**config.mk**
```make
export PLATFORM = asap7
export DESIGN_NAME = vga_pixel_pipe
export DESIGN_NICKNAME = d
export VERILOG_FILES = /design/src/rtl/vga_pkg.sv /design/src/rtl/vga_sprite_unit.sv /design/src/rtl/vga_pixel_pipe.sv
export SDC_FILE = /design/constraint.sdc
export NUM_CORES = 1
export LEC_CHECK = 0
export ABC_AREA = 0
export BUFFER_PORTS_ARGS = -buffer_cell BUFx2_ASAP7_75t_R
export CORE_UTILIZATION = 49
export CORNER = BC
export DETAILED_ROUTE_END_ITERATION = 6
export GPL_ROUTABILITY_DRIVEN = 0
export PLACE_DENSITY_LB_ADDON = 0.15
export SLEW_MARGIN = 20
export SYNTH_ARGS = -nofsm -noshare
export SYNTH_HDL_FRONTEND = slang
export SYNTH_HIERARCHICAL = 1
export SYNTH_MINIMUM_KEEP_SIZE = 0
export SYNTH_SLANG_ARGS = --single-unit
```
**constraint.sdc**
```tcl
# times in ps, capacitances in fF
create_clock -name CLK -period 320 [get_ports CLK]
set_clock_uncertainty 20 [all_clocks]
set_input_delay 0 -clock CLK [delete_from_list [all_inputs] [get_ports CLK]]
set_output_delay 0 -clock CLK [all_outputs]
set_load 1 [all_outputs]
```
**src/rtl/vga_pkg.sv**
```systemverilog
// Shared timing constants, colours and the tile-map address helper for the VGA pixel pipe.
package vga_pkg;

    localparam int H_START = 256;
    localparam int V_START = 36;
    localparam int ACT_W   = 640;
    localparam int ACT_H   = 480;
    localparam int LAT     = 4;
    localparam int TILE    = 8;
    localparam int MAP_W   = 80;

    localparam logic [11:0] BG_COLOUR  = 12'h114;
    localparam logic [11:0] SPR_COLOUR = 12'hF20;
    localparam logic [11:0] FG_PAL [0:3] = '{12'hFFF, 12'h0F4, 12'h4AF, 12'hFC0};

    // row*80 + col built from shifts so no multiplier is needed
    function automatic logic [12:0] map_addr(input logic [5:0] ty, input logic [6:0] tx);
        return ({7'd0, ty} << 6) + ({7'd0, ty} << 4) + {6'd0, tx};
    endfunction

endpackage

```
**src/rtl/vga_sprite_unit.sv**
```systemverilog
// Ant sprite: shadow/live position with once-per-frame update, hit test and row fetch.
// Only compiled when ANT_SPRITE_EN is defined.
`ifdef ANT_SPRITE_EN
module vga_sprite_unit
    import vga_pkg::*;
(
    input  logic        clk_i,
    input  logic        rst_ni,
    input  logic        frame_start_i,
    input  logic [9:0]  pos_x_i,
    input  logic [8:0]  pos_y_i,
    input  logic        pos_valid_i,
    output logic        pos_ready_o,
    input  logic [9:0]  x1_i,
    input  logic [8:0]  y1_i,
    input  logic        act1_i,
    output logic [3:0]  spr_addr_o,
    input  logic [15:0] spr_data_i,
    output logic        spr_pix_o
);

    logic [9:0] sh_x_q, sh_x_d, sh_y_q, sh_y_d;
    logic [9:0] sx_q, sx_d, sy_q, sy_d;
    logic       full_q, full_d;
    logic [9:0] dx_s, dy_s;
    logic       hit1_s;
    logic       hit2_q;
    logic [3:0] col2_q;

    // Shadow load and frame-start transfer; a full shadow blocks new loads
    always_comb begin
        sh_x_d = sh_x_q;
        sh_y_d = sh_y_q;
        sx_d   = sx_q;
        sy_d   = sy_q;
        full_d = full_q;
        if (frame_start_i && full_q) begin
            sx_d   = sh_x_q;
            sy_d   = sh_y_q;
            full_d = 1'b0;
        end else begin
            full_d = full_q;
        end
        if (pos_valid_i && !full_q) begin
            sh_x_d = pos_x_i;
            sh_y_d = {1'b0, pos_y_i};
            full_d = 1'b1;
        end else begin
            sh_x_d = sh_x_d;
        end
    end

    // Unsigned differences wrap for negative offsets, so a single compare covers both bounds
    always_comb begin
        dx_s       = x1_i - sx_q;
        dy_s       = {1'b0, y1_i} - sy_q;
        hit1_s     = act1_i && (sx_q < 10'(ACT_W)) && (sy_q < 10'(ACT_H))
                     && (dx_s < 10'd16) && (dy_s < 10'd16);
        spr_addr_o = hit1_s ? dy_s[3:0] : 4'd0;
        spr_pix_o  = hit2_q && spr_data_i[4'd15 - col2_q];
    end

    assign pos_ready_o = !full_q;

    // Position registers and stage-2 hit/column
    always_ff @(posedge clk_i or negedge rst_ni) begin
        if (!rst_ni) begin
            sh_x_q <= 10'd0;
            sh_y_q <= 10'd0;
            sx_q   <= 10'h3FF;
            sy_q   <= 10'h3FF;
            full_q <= 1'b0;
            hit2_q <= 1'b0;
            col2_q <= 4'd0;
        end else begin
            sh_x_q <= sh_x_d;
            sh_y_q <= sh_y_d;
            sx_q   <= sx_d;
            sy_q   <= sy_d;
            full_q <= full_d;
            hit2_q <= hit1_s;
            col2_q <= dx_s[3:0];
        end
    end

endmodule
`endif

```
**src/rtl/vga_pixel_pipe.sv**
```systemverilog
// Scan counters to registered 12-bit RGB: tile background plus an optional ant sprite (ANT_SPRITE_EN).
// MAP_ADDR/PAT_ADDR are driven combinationally so two synchronous memory reads fit the 4-cycle latency.
module vga_pixel_pipe
    import vga_pkg::*;
(
    input  logic        CLK,
    input  logic        RST_N,
    input  logic [10:0] HCNT,
    input  logic [9:0]  VCNT,
    input  logic        HSYNC_IN,
    input  logic        VSYNC_IN,
    output logic [12:0] MAP_ADDR,
    input  logic [7:0]  MAP_DATA,
    output logic [8:0]  PAT_ADDR,
    input  logic [7:0]  PAT_DATA,
    input  logic [9:0]  POS_X,
    input  logic [8:0]  POS_Y,
    input  logic        POS_VALID,
    output logic        POS_READY,
    output logic [3:0]  SPR_ADDR,
    input  logic [15:0] SPR_DATA,
    output logic [3:0]  R,
    output logic [3:0]  G,
    output logic [3:0]  B,
    output logic        HSYNC,
    output logic        VSYNC,
    output logic        FRAME_TICK
);

    logic [10:0] hx_s;
    logic [9:0]  vy_s;
    logic [9:0]  x0_s;
    logic [8:0]  y0_s;
    logic        act0_s, frame_start_s;
    logic        act1_q, hs1_q, vs1_q;
    logic [9:0]  x1_q;
    logic [8:0]  y1_q;
    logic        act2_q, hs2_q, vs2_q;
    logic [2:0]  xb2_q;
    logic [1:0]  pal2_q;
    logic        bg_on_s, spr_pix_s;
    logic        act3_q, bg3_q, spr3_q, hs3_q, vs3_q;
    logic [1:0]  pal3_q;
    logic [11:0] rgb_q, rgb_d;
    logic        hs_q, vs_q, tick_q;
    logic        unused_s;

    // Stage 0: active window, local coordinates and tile-map address
    always_comb begin
        hx_s          = HCNT - 11'(H_START);
        vy_s          = VCNT - 10'(V_START);
        x0_s          = hx_s[9:0];
        y0_s          = vy_s[8:0];
        act0_s        = (HCNT >= 11'(H_START)) && (HCNT < 11'(H_START + ACT_W))
                        && (VCNT >= 10'(V_START)) && (VCNT < 10'(V_START + ACT_H));
        frame_start_s = (HCNT == 11'd0) && (VCNT == 10'd0);
        if (act0_s) begin
            MAP_ADDR = map_addr(y0_s[8:3], x0_s[9:3]);
        end else begin
            MAP_ADDR = 13'd0;
        end
    end

    // Stage 1 pattern address and stage 2 background bit
    always_comb begin
        if (act1_q) begin
            PAT_ADDR = {MAP_DATA[5:0], y1_q[2:0]};
        end else begin
            PAT_ADDR = 9'd0;
        end
        bg_on_s = PAT_DATA[3'd7 - xb2_q];
    end

`ifdef ANT_SPRITE_EN
    vga_sprite_unit u_sprite (
        .clk_i         (CLK),
        .rst_ni        (RST_N),
        .frame_start_i (frame_start_s),
        .pos_x_i       (POS_X),
        .pos_y_i       (POS_Y),
        .pos_valid_i   (POS_VALID),
        .pos_ready_o   (POS_READY),
        .x1_i          (x1_q),
        .y1_i          (y1_q),
        .act1_i        (act1_q),
        .spr_addr_o    (SPR_ADDR),
        .spr_data_i    (SPR_DATA),
        .spr_pix_o     (spr_pix_s)
    );
    assign unused_s = ^{hx_s[10], vy_s[9]};
`else
    assign POS_READY = 1'b0;
    assign SPR_ADDR  = 4'd0;
    assign spr_pix_s = 1'b0;
    assign unused_s  = ^{hx_s[10], vy_s[9], POS_X, POS_Y, POS_VALID, SPR_DATA, x1_q, y1_q};
`endif

    // Stage 3 colour select: sprite over foreground over background, blank outside the window
    always_comb begin
        rgb_d = 12'h000;
        if (act3_q) begin
            if (spr3_q) begin
                rgb_d = SPR_COLOUR;
            end else if (bg3_q) begin
                rgb_d = FG_PAL[pal3_q];
            end else begin
                rgb_d = BG_COLOUR;
            end
        end else begin
            rgb_d = 12'h000;
        end
    end

    // Pipeline registers; syncs travel alongside so every output shares the same latency
    always_ff @(posedge CLK or negedge RST_N) begin
        if (!RST_N) begin
            act1_q <= 1'b0;  x1_q  <= 10'd0; y1_q   <= 9'd0;  hs1_q <= 1'b1; vs1_q <= 1'b1;
            act2_q <= 1'b0;  xb2_q <= 3'd0;  pal2_q <= 2'd0;  hs2_q <= 1'b1; vs2_q <= 1'b1;
            act3_q <= 1'b0;  bg3_q <= 1'b0;  spr3_q <= 1'b0;  pal3_q <= 2'd0;
            hs3_q  <= 1'b1;  vs3_q <= 1'b1;
            rgb_q  <= 12'h000; hs_q <= 1'b1; vs_q <= 1'b1;   tick_q <= 1'b0;
        end else begin
            act1_q <= act0_s;  x1_q  <= x0_s;      y1_q   <= y0_s;
            hs1_q  <= HSYNC_IN; vs1_q <= VSYNC_IN;
            act2_q <= act1_q;  xb2_q <= x1_q[2:0]; pal2_q <= MAP_DATA[7:6];
            hs2_q  <= hs1_q;   vs2_q <= vs1_q;
            act3_q <= act2_q;  bg3_q <= bg_on_s;   spr3_q <= spr_pix_s; pal3_q <= pal2_q;
            hs3_q  <= hs2_q;   vs3_q <= vs2_q;
            rgb_q  <= rgb_d;   hs_q  <= hs3_q;     vs_q   <= vs3_q;    tick_q <= frame_start_s;
        end
    end

    assign R          = rgb_q[11:8];
    assign G          = rgb_q[7:4];
    assign B          = rgb_q[3:0];
    assign HSYNC      = hs_q;
    assign VSYNC      = vs_q;
    assign FRAME_TICK = tick_q;

endmodule

```
==> flow_summary.toml, run 1 <==
[flow_run]
cap_violations = 0

[global_route]
overflow = 0
gr-max-usage-layer = "M3"
grt_use_m3_pct = 19.5
grt_max_degree = 36
use_m2_pct = 13.3
track_usage_pct = 8.20
grt_pass1_vias = 2760
m4_usage_pct = 2.84
grt_pass1_wl_mm = 1.10

[sta]
rsz0062_at_grt = "false"
max_freq_ghz = 3.21
final_max_slew_viol_count = 0
fin_crit_ps = 312
worst_pin_slew_ps = 117
max_slew_margin_pct = 63.5
hold_viol_final = 0
min_period_over_period_pct = 97.5
setup_viol = 0
setup_tns_ps = 0

[worst_hold_path]
hp-class = "primary input to flip-flop"

[routing]
via_per_inst = 5.44
num_vias = 2729
drtAntennaViolNets = 0
drt_wl_total_um = 664
dr.pass1.iters = 2
post_drt_wl_per_cell_um = 1.32
drtIter0Drc = 54
remaining_drc_errors = 0

[final_layout]
nets = 521
design_area_sq_um = 48.2
area_delta_synth_final_pct = 45.4
diodes = 0
fillers = 370
multi_input_area_sq_um = 15.8
drive_gt1_share_pct = 56.1
seq_area_sq_um = 13.3

[floorplan]
rows = 30
initial_core_util_pct = 50.2
pin_count = 119
dieArea_sq_um = 105
die_x_um = 10.2
dieHeight_um = 10.2
core_area_sq_um = 66.0

[yosys]
postSynthAreaPerCell_sq_um = 0.138
yosysWarnings = 32
netlist_area_sq_um = 33.2
yosysSeqAreaShare_pct = 40.0
syn-instance-count = 241
synth-seq-cells = 35
netlist-cell-type-count = 47

[setup_path]
crit_arrival_ps = 292
crit_path_max_fanout = 5
crit_path_start_kind = "primary input"
path_class = "primary input to output port"
critPathCaptureType = "output port"
required_ps = 300

[cts]
clk_pin_slew_ps = 25
cts_root_buffer = "BUFx2"
htreeDepth = 2
clockBufferDepth = 2
ctsResizeCount = 0
numCtsBuffers = 5
cts_num_sinks = 35
cts_tree = "done"
post-cts-setup-buffers = 0
clock_latency_ps = 38
hold_buffers = 81

[placement]
io_buffers = 77
place_hpwl_um = 488
dpl-instance-area_sq_um = 41.7

[pwr]
p_leak_nw = 26.2
p_per_area_nw_per_um2 = 7750
ir_drop_v = 0.00211

[status]
status = "finished clean"
## placed cells by master (no fill, tap or decap), drive strengths merged, types with 2 or more instances in the layout
master and count:
XOR2 4, OR3 11, TIELO 5, FA 3, DFFASRHQN 35, NAND2 12
OA211 4, AND4 5, AND2 23, INV 51, OA31 2, XNOR2 9
NOR2 15, NOR3 4, OA21 9, OR2 3, AO221 3, AO21 7
BUF 178, OR4 6, AOI21 2, AND5 2, AND3 7, TIEHI 35
## state kept, by name (all words and copies together), names as in the netlist, 2 cells and up
name and count:
rgb_q 9, x1_q 3, xb2_q 3, y1_q 3, pal2_q 2, pal3_q 2
## report_power, final
group	internal (W)	switching, W	total [W]	leakage [nW]
clock	0.0000284	0.0000545	0.0000829	0.359
sequential	0.000127	0.00000491	0.000132	3.96
combinational	0.0000864	0.0000724	0.000159	21.9
total	0.000242	0.000132	0.000374	26.2
## cell usage after synthesis, drive strengths merged
library cell / count / area share [%]
OAI21: 1 / 0.35
OA21: 9 / 2.8
NOR3: 4 / 2.3
AO221: 3 / 1.3
TIEHI: 1 / 0.13
AOI21: 2 / 0.70
XOR2: 4 / 1.9
AO21: 7 / 1.8
BUF: 17 / 5.4
OA31: 2 / 1.3
AND3: 7 / 2.3
AO31: 1 / 0.70
MAJ: 1 / 0.40
OR2: 3 / 0.79
AND4: 5 / 1.6
NOR2: 15 / 4.3
AND2: 23 / 6.5
AOI211: 1 / 0.53
OR3: 11 / 3.3
OA211: 4 / 1.4
XNOR2: 9 / 4.4
AND5: 2 / 0.70
OAI22: 1 / 0.44
INV: 49 / 6.6
OA22: 1 / 0.44
OR5: 1 / 0.35
FA: 3 / 1.8
NAND2: 12 / 3.3
OR4: 6 / 1.8
TIELO: 1 / 0.13
DFFASRHQN: 35 / 40
## area by class of cell
class / count / share of cell area [%]
Multi-Input combinational cell: 138 / 32.8
Sequential cell: 35 / 27.5
Timing Repair Buffer: 172 / 26.7
Inverter: 49 / 4.53
Tap cell: 60 / 3.63
Tie cell: 40 / 3.63
Clock buffer: 6 / 0.907
Clock inverter: 2 / 0.302
## logic make-up after synthesis
family / Yosys count / synth area share, %
AND/OR/NAND/NOR: 89 / 27.3
buffers and inverters: 66 / 12.0
flip-flops: 35 / 40.0
AO/OA/AOI/OAI: 32 / 11.8
XOR/XNOR: 13 / 6.37
adder cells (fa/ha/maj): 4 / 2.24
other: 2 / 0.264
## path summary, 6_finish.rpt
check | start | endpoint | slack [ps] | depth (start not counted)
min in group asynchronous | RST_N | pal2_q[0] | 5 | 5
max reg2reg | xb2_q[0] | bg3_q | 132 | 7
max | VCNT[3] | MAP_ADDR[9] | 8 | 14
max in group asynchronous | RST_N | VSYNC | 224 | 5
min reg2reg | act2_q | act3_q | 9 | 1
min | VCNT[9] | act1_q | 4 | 6
## metrics by stage
| step | util (%) | hold WS [ps] | setup slack [ps] | instances | power [W] |
|---|---|---|---|---|---|
| 6_report | 73.0 | 3.90 | 8.07 | 502 | 0.000374 |
| 3_3_place_gp | 63.2 | -19.0 | 10.1 | 413 | 0.000272 |
| 5_1_grt | 73.0 | 4.80 | 1.01 | 502 | 0.000386 |
| 3_5_place_dp | 63.2 | -18.9 | 8.54 | 413 | 0.000273 |
| 4_1_cts | 73.0 | 4.15 | 8.13 | 502 | 0.000373 |
| 2_1_floorplan | - | -45.8 | 10.4 | 279 | 0.000239 |
## metal layers
layer  routed length [um]  part of all wire, %  vias up
M7                      0                    0        -
M6                      0                    0        0
M5                     57                  8.6        0
M4                     63                  9.5       62
M3                    365                   55      169
M2                    177                   27     1391
M1                      -                    -     1107
## worst max-delay path, cell delays in order
cell	delay [ps]
BUFx2	13
OR3x1	27
BUFx3	18
AND2x6	17
XOR2x2	26
AND3x1	26
FAx1	29
OR3x4	38
AO21x1	16
AND5x1	19
AND2x2	18
XNOR2x1	15
AND2x4	13
BUFx2	13
No activity file was read; power rests on OpenSTA's default activity.
==> inputs of run 2 (changes only) <==
clock period = 355 ps   (was 320 ps; I/O delays follow)
==> run 2 against run 1 <==
  * Via count fell by 4.3%
  * Cell count decreased by 2.0%
  * Utilization fell by 1.1 points
  * Non-clock buffer count shrank 10
  * Count of clock-buffer cells in the layout grew 2
  * Global-route usage grew 0.21 points
  * First-iteration DRC count down 74%
  * Sequential power decreased by 9.8%
  * Critical path depth decreased by 1
  * Die area unchanged
  * Largest cell class unchanged
  * Hold slack got worse by 3.0 ps
==> flow_summary.toml, run 2 (synthesis gave the netlist of run 1 again) <==
[status]
status = "finished clean"

[sta]
setup_tns_ps = 0
max_freq_ghz = 2.96
hold_viol_final = 0
min_period_over_period_pct = 95.2
fin_crit_ps = 338
max_slew_margin_pct = 63.1
final_max_slew_viol_count = 0
worst_pin_slew_ps = 118
rsz0062_at_grt = "false"
setup_viol = 0

[cts]
cts_root_buffer = "BUFx2"
clock_latency_ps = 38
cts_num_sinks = 35
cts_tree = "done"
clockBufferDepth = 2
htreeDepth = 2
ctsResizeCount = 0
numCtsBuffers = 5
clk_pin_slew_ps = 23

[routing]
drtAntennaViolNets = 0
drtIter0Drc = 14
via_per_inst = 5.31
dr.pass1.iters = 3
num_vias = 2613
remaining_drc_errors = 0
post_drt_wl_per_cell_um = 1.36
drt_wl_total_um = 671

[pwr]
internal-power_w = 0.000232
seqPwrFrac_pct = 34.2
ir_drop_v = 0.00253
p_switching_w = 0.000115
pwr-share-clk_pct = 26.3
p_comb_share_pct = 39.5
p_leak_nw = 25.6
p_per_area_nw_per_um2 = 7310
power.share.switching_pct = 33.1

[final_layout]
design_area_sq_um = 47.5
diodes = 0
layout.cells.non_filler = 492
nets = 511
layout_commonest_cell = "BUFx2"
largest_reg_flops = 9
largest_register = "rgb_q"
drive_gt1_share_pct = 55.1
mostFrequentLayoutCells = "160 x BUFx2, 48 x INVx1, 35 x DFFASRHQNx1, 35 x TIEHIx1, 21 x AND2x2"
area_delta_synth_final_pct = 43.1

[setup_path]
crit_arrival_ps = 318
crit_path_max_fanout = 6
crit_path_start_kind = "primary input"
path_class = "primary input to output port"
critPathCaptureType = "output port"
required_ps = 335

[placement]
place_hpwl_um = 482
io_buffers = 77
dpl-instance-area_sq_um = 41.2
placedCellCount = 408

[global_route]
grt_max_degree = 36
grt_pass1_wl_mm = 1.11
track_usage_pct = 8.41
grt_pass1_vias = 2716
overflow = 0

[floorplan]
die_x_um = 10.2
rows = 30
core_area_sq_um = 66.0
dieHeight_um = 10.2
pin_count = 119
dieArea_sq_um = 105
initial_core_util_pct = 50.2

[worst_hold_path]
hp-class = "primary input to flip-flop"

[flow_run]
cap_violations = 0
## run 2: cell count changes in the layout (fill, tap and decap cells not counted), sizes merged
cell / change
BUF: -8
INV: -2
## run 2: timing repair
| item | CTS | global route |
|---|---|---|
| hold buffers | 76 | 0 |
| setup buffers | 0 | 0 |
| hold endpoints to repair | 48 | 0 |
## run 2: worst max-delay path, cell delays in order
cell     delay [ps]
BUFx2            17
OR3x1            29
NAND2x2          12
NAND2x1          11
FAx1             69
FAx1             44
OR3x4            27
AO21x1           11
AND5x1           32
AO31x2           22
XNOR2x1          20
NOR2x2            8
BUFx2            15
## run 2: final cells by class
type / count / area, sq um
Clock buffer: 8 / 0.744
Fill cell: 383 / 18.6
Inverter: 49 / 2.19
Multi-Input combinational cell: 138 / 15.8
Sequential cell: 35 / 13.3
Tap cell: 60 / 1.75
Tie cell: 40 / 1.75
Timing Repair Buffer: 162 / 11.9
## run 2: final timing paths
kind / startpoint / end / slack [ps] / depth (start not counted)
max: VCNT[2] / MAP_ADDR[11] / 17 / 13
min: VCNT[2] / y1_q[2] / 0.9 / 6
max reg2reg: xb2_q[0] / bg3_q / 166 / 7
min reg2reg: x1_q[0] / xb2_q[0] / 8 / 1
max in group asynchronous: RST_N / VSYNC / 255 / 5
min in group asynchronous: RST_N / pal2_q[0] / 7 / 5
## run 2: routing by layer
| layer | global-route usage (%) | vias to the layer above | wire length (um) |
|---|---|---|---|
| M1 | - | 1087 | - |
| M2 | 14.4 | 1308 | 186 |
| M3 | 19.9 | 157 | 365 |
| M4 | 3.21 | 61 | 73 |
| M5 | 3.09 | 0 | 46 |
| M6 | 0 | 0 | 0 |
| M7 | 0 | - | 0 |
## run 2: per-stage QoR
| stage | total power (W) | hold WS, ps | utilization (%) | worst slack (ps) |
|---|---|---|---|---|
| after floorplan | 0.000216 | -45.8 | - | 45.4 |
| after global placement | 0.000240 | -19.0 | 62.4 | 16.9 |
| after detailed placement | 0.000241 | -18.9 | 62.4 | 15.5 |
| after CTS | 0.000346 | 0.0921 | 71.9 | 15.4 |
| after global routing | 0.000359 | 0.878 | 71.9 | 1.45 |
| final | 0.000347 | 0.941 | 71.9 | 17.1 |
## run 2: power groups by stage
| stage | clock network (W) | logic (W) | registers, W |
|---|---|---|---|
| after floorplan | 0 | 0.0000939 | 0.000122 |
| after global placement | 0 | 0.000118 | 0.000122 |
| after detailed placement | 0 | 0.000119 | 0.000122 |
| after CTS | 0.0000907 | 0.000137 | 0.000119 |
| after global routing | 0.0000955 | 0.000144 | 0.000119 |
| final | 0.0000913 | 0.000137 | 0.000119 |
==> inputs of run 3 (changes only) <==
GPL_ROUTABILITY_DRIVEN = unset   (was 0)
HOLD_SLACK_MARGIN = 12.0   (was unset)
==> run 3 against run 2 <==
  * First-iteration DRC count rose by 100%
  * Cell count rose by 5.7%
  * Largest power group unchanged
  * Via count rose by 6.2%
  * Sequential share of layout area fell by 1.2 points
  * Non-clock buffer count rose by 28
  * Clock power fell by 0.4%
  * Sequential power barely moved
  * Critical path depth rose by 1
==> flow_summary.toml, run 3 (synthesis gave the netlist of run 1 again) <==
[placement]
io_buffers = 77
routabilityCongestion = 0.524
place_hpwl_um = 482
placedCellCount = 408

[flow_run]
cap_violations = 0

[sta]
max_freq_ghz = 2.95
min_period_over_period_pct = 95.6
setup_viol = 0
setup_tns_ps = 0
hold_viol_final = 0
worst_pin_slew_ps = 120
final_max_slew_viol_count = 0
rsz0062_at_grt = "false"
fin_crit_ps = 339
max_slew_margin_pct = 62.4

[floorplan]
dieHeight_um = 10.2
dieArea_sq_um = 105
core_area_sq_um = 66.0
rows = 30
pin_count = 119
initial_core_util_pct = 50.2
die_x_um = 10.2

[final_layout]
largest_reg_flops = 9
fillers = 356
nets = 539
mostFrequentLayoutCells = "187 x BUFx2, 48 x INVx1, 35 x DFFASRHQNx1, 35 x TIEHIx1, 21 x AND2x2"
layout_commonest_cell = "BUFx2"
layout.cells.non_filler = 520
largest_register = "rgb_q"
drive_gt1_share_pct = 57.8
seq_area_sq_um = 13.3
multi_input_area_sq_um = 15.8
area_delta_synth_final_pct = 49.3
diodes = 0

[setup_path]
path_class = "primary input to output port"
cpMaxStageDelayCell = "FAx1"
required_ps = 335
crit_buf_inv = 3
crit_family = "simple AND/OR/NAND/NOR gates"
reg2reg_from = "xb2_q[0]"
worst_path_most_repeated_cell = "BUFx2"
cp_slowest_stage_delay_ps = 67
critPathCaptureType = "output port"
reg2reg_to = "bg3_q"
crit_path_start_kind = "primary input"
r2r_setup_slack_ps = 167
worst_r2r_path_depth = 7
crit_chain = "BUFx2 > BUFx2 > OR3x1 > NAND2x2 > NAND2x1 > FAx1 > FAx1 > OR3x4 > AO21x1 > AND5x1 > AO31x2 > XNOR2x1 > NOR2x2 > BUFx2"
crit_arrival_ps = 319
crit_path_max_fanout = 6

[cts]
cts_root_buffer = "BUFx2"
htreeDepth = 2
clk_pin_slew_ps = 22
numCtsBuffers = 5
cts_tree = "done"
cts_num_sinks = 35
clockBufferDepth = 2
clock_latency_ps = 37

[pwr]
ir_drop_v = 0.00234
p_per_area_nw_per_um2 = 7160
p_leak_nw = 27.0

[routing]
drtAntennaViolNets = 0
num_vias = 2775
via_per_inst = 5.34
remaining_drc_errors = 0
drtIter0Drc = 28
dr.pass1.iters = 2
drt_wl_total_um = 708
post_drt_wl_per_cell_um = 1.36

[global_route]
grt_max_degree = 36
grt_pass1_vias = 2862
track_usage_pct = 8.91
grt_pass1_wl_mm = 1.17
overflow = 0

[worst_hold_path]
worstHoldPathCells = 1
min_from = "vs3_q"
hp-class = "flip-flop to flip-flop"
hold_end = "VSYNC"

[status]
status = "finished clean"
## run 3: cell count changes in the layout (fill, tap and decap cells not counted), sizes merged
cell  previous run  this run
BUF            170       198
## run 3: worst max-delay path by stage
stage	start	end	cells past startpoint
after floorplan	VCNT[3]	MAP_ADDR[11]	13
after global placement	VCNT[2]	MAP_ADDR[11]	13
after detailed placement	VCNT[2]	MAP_ADDR[11]	13
after CTS	VCNT[2]	MAP_ADDR[11]	14
after global routing	VCNT[2]	MAP_ADDR[11]	14
final	VCNT[2]	MAP_ADDR[11]	14
## run 3: layout make-up
class                           count  area share (%)
Clock buffer                        8            1.50
Timing Repair Buffer              190            28.3
Sequential cell                    35            26.8
Inverter                           49            4.42
Tie cell                           40            3.53
Tap cell                           60            3.53
Multi-Input combinational cell    138            32.0
## run 3: stage by stage
step	hold slack, ps	total power, W	util (%)	instance area (sq um)	worst slack, ps
after floorplan	-45.8	0.000216	-	34.8	45.4
after global placement	-19.0	0.000240	62.4	41.2	16.9
after detailed placement	-18.9	0.000241	62.4	41.2	15.5
after CTS	10.4	0.000352	74.6	49.3	3.33
after global routing	12.4	0.000366	75.0	49.5	3.13
final	12.3	0.000355	75.0	49.5	15.8
## run 3: power breakdown
group          internal, W  leakage (nW)  switching (W)
clock            0.0000450         0.533      0.0000460
sequential        0.000114          3.96     0.00000442
combinational    0.0000785          22.5      0.0000663
total             0.000238          27.0       0.000117
## run 3: timing repair
item,4_1_cts,5_1_grt
setup endpoints to repair,0,3
setup buffers,0,1
resized for setup,0,0
endpoints found under the hold margin,59,2
hold buffers,101,2
## run 3: layer usage
metal / wire length [um] / vias to the layer above / GRT usage, % / part of all wire, %
M1: - / 1144 / - / -
M2: 202 / 1395 / 15.6 / 29
M3: 382 / 174 / 20.7 / 54
M4: 71 / 62 / 2.68 / 10
M5: 51 / 0 / 4.05 / 7.2
M6: 0 / 0 / 0 / 0
M7: 0 / - / 0 / 0
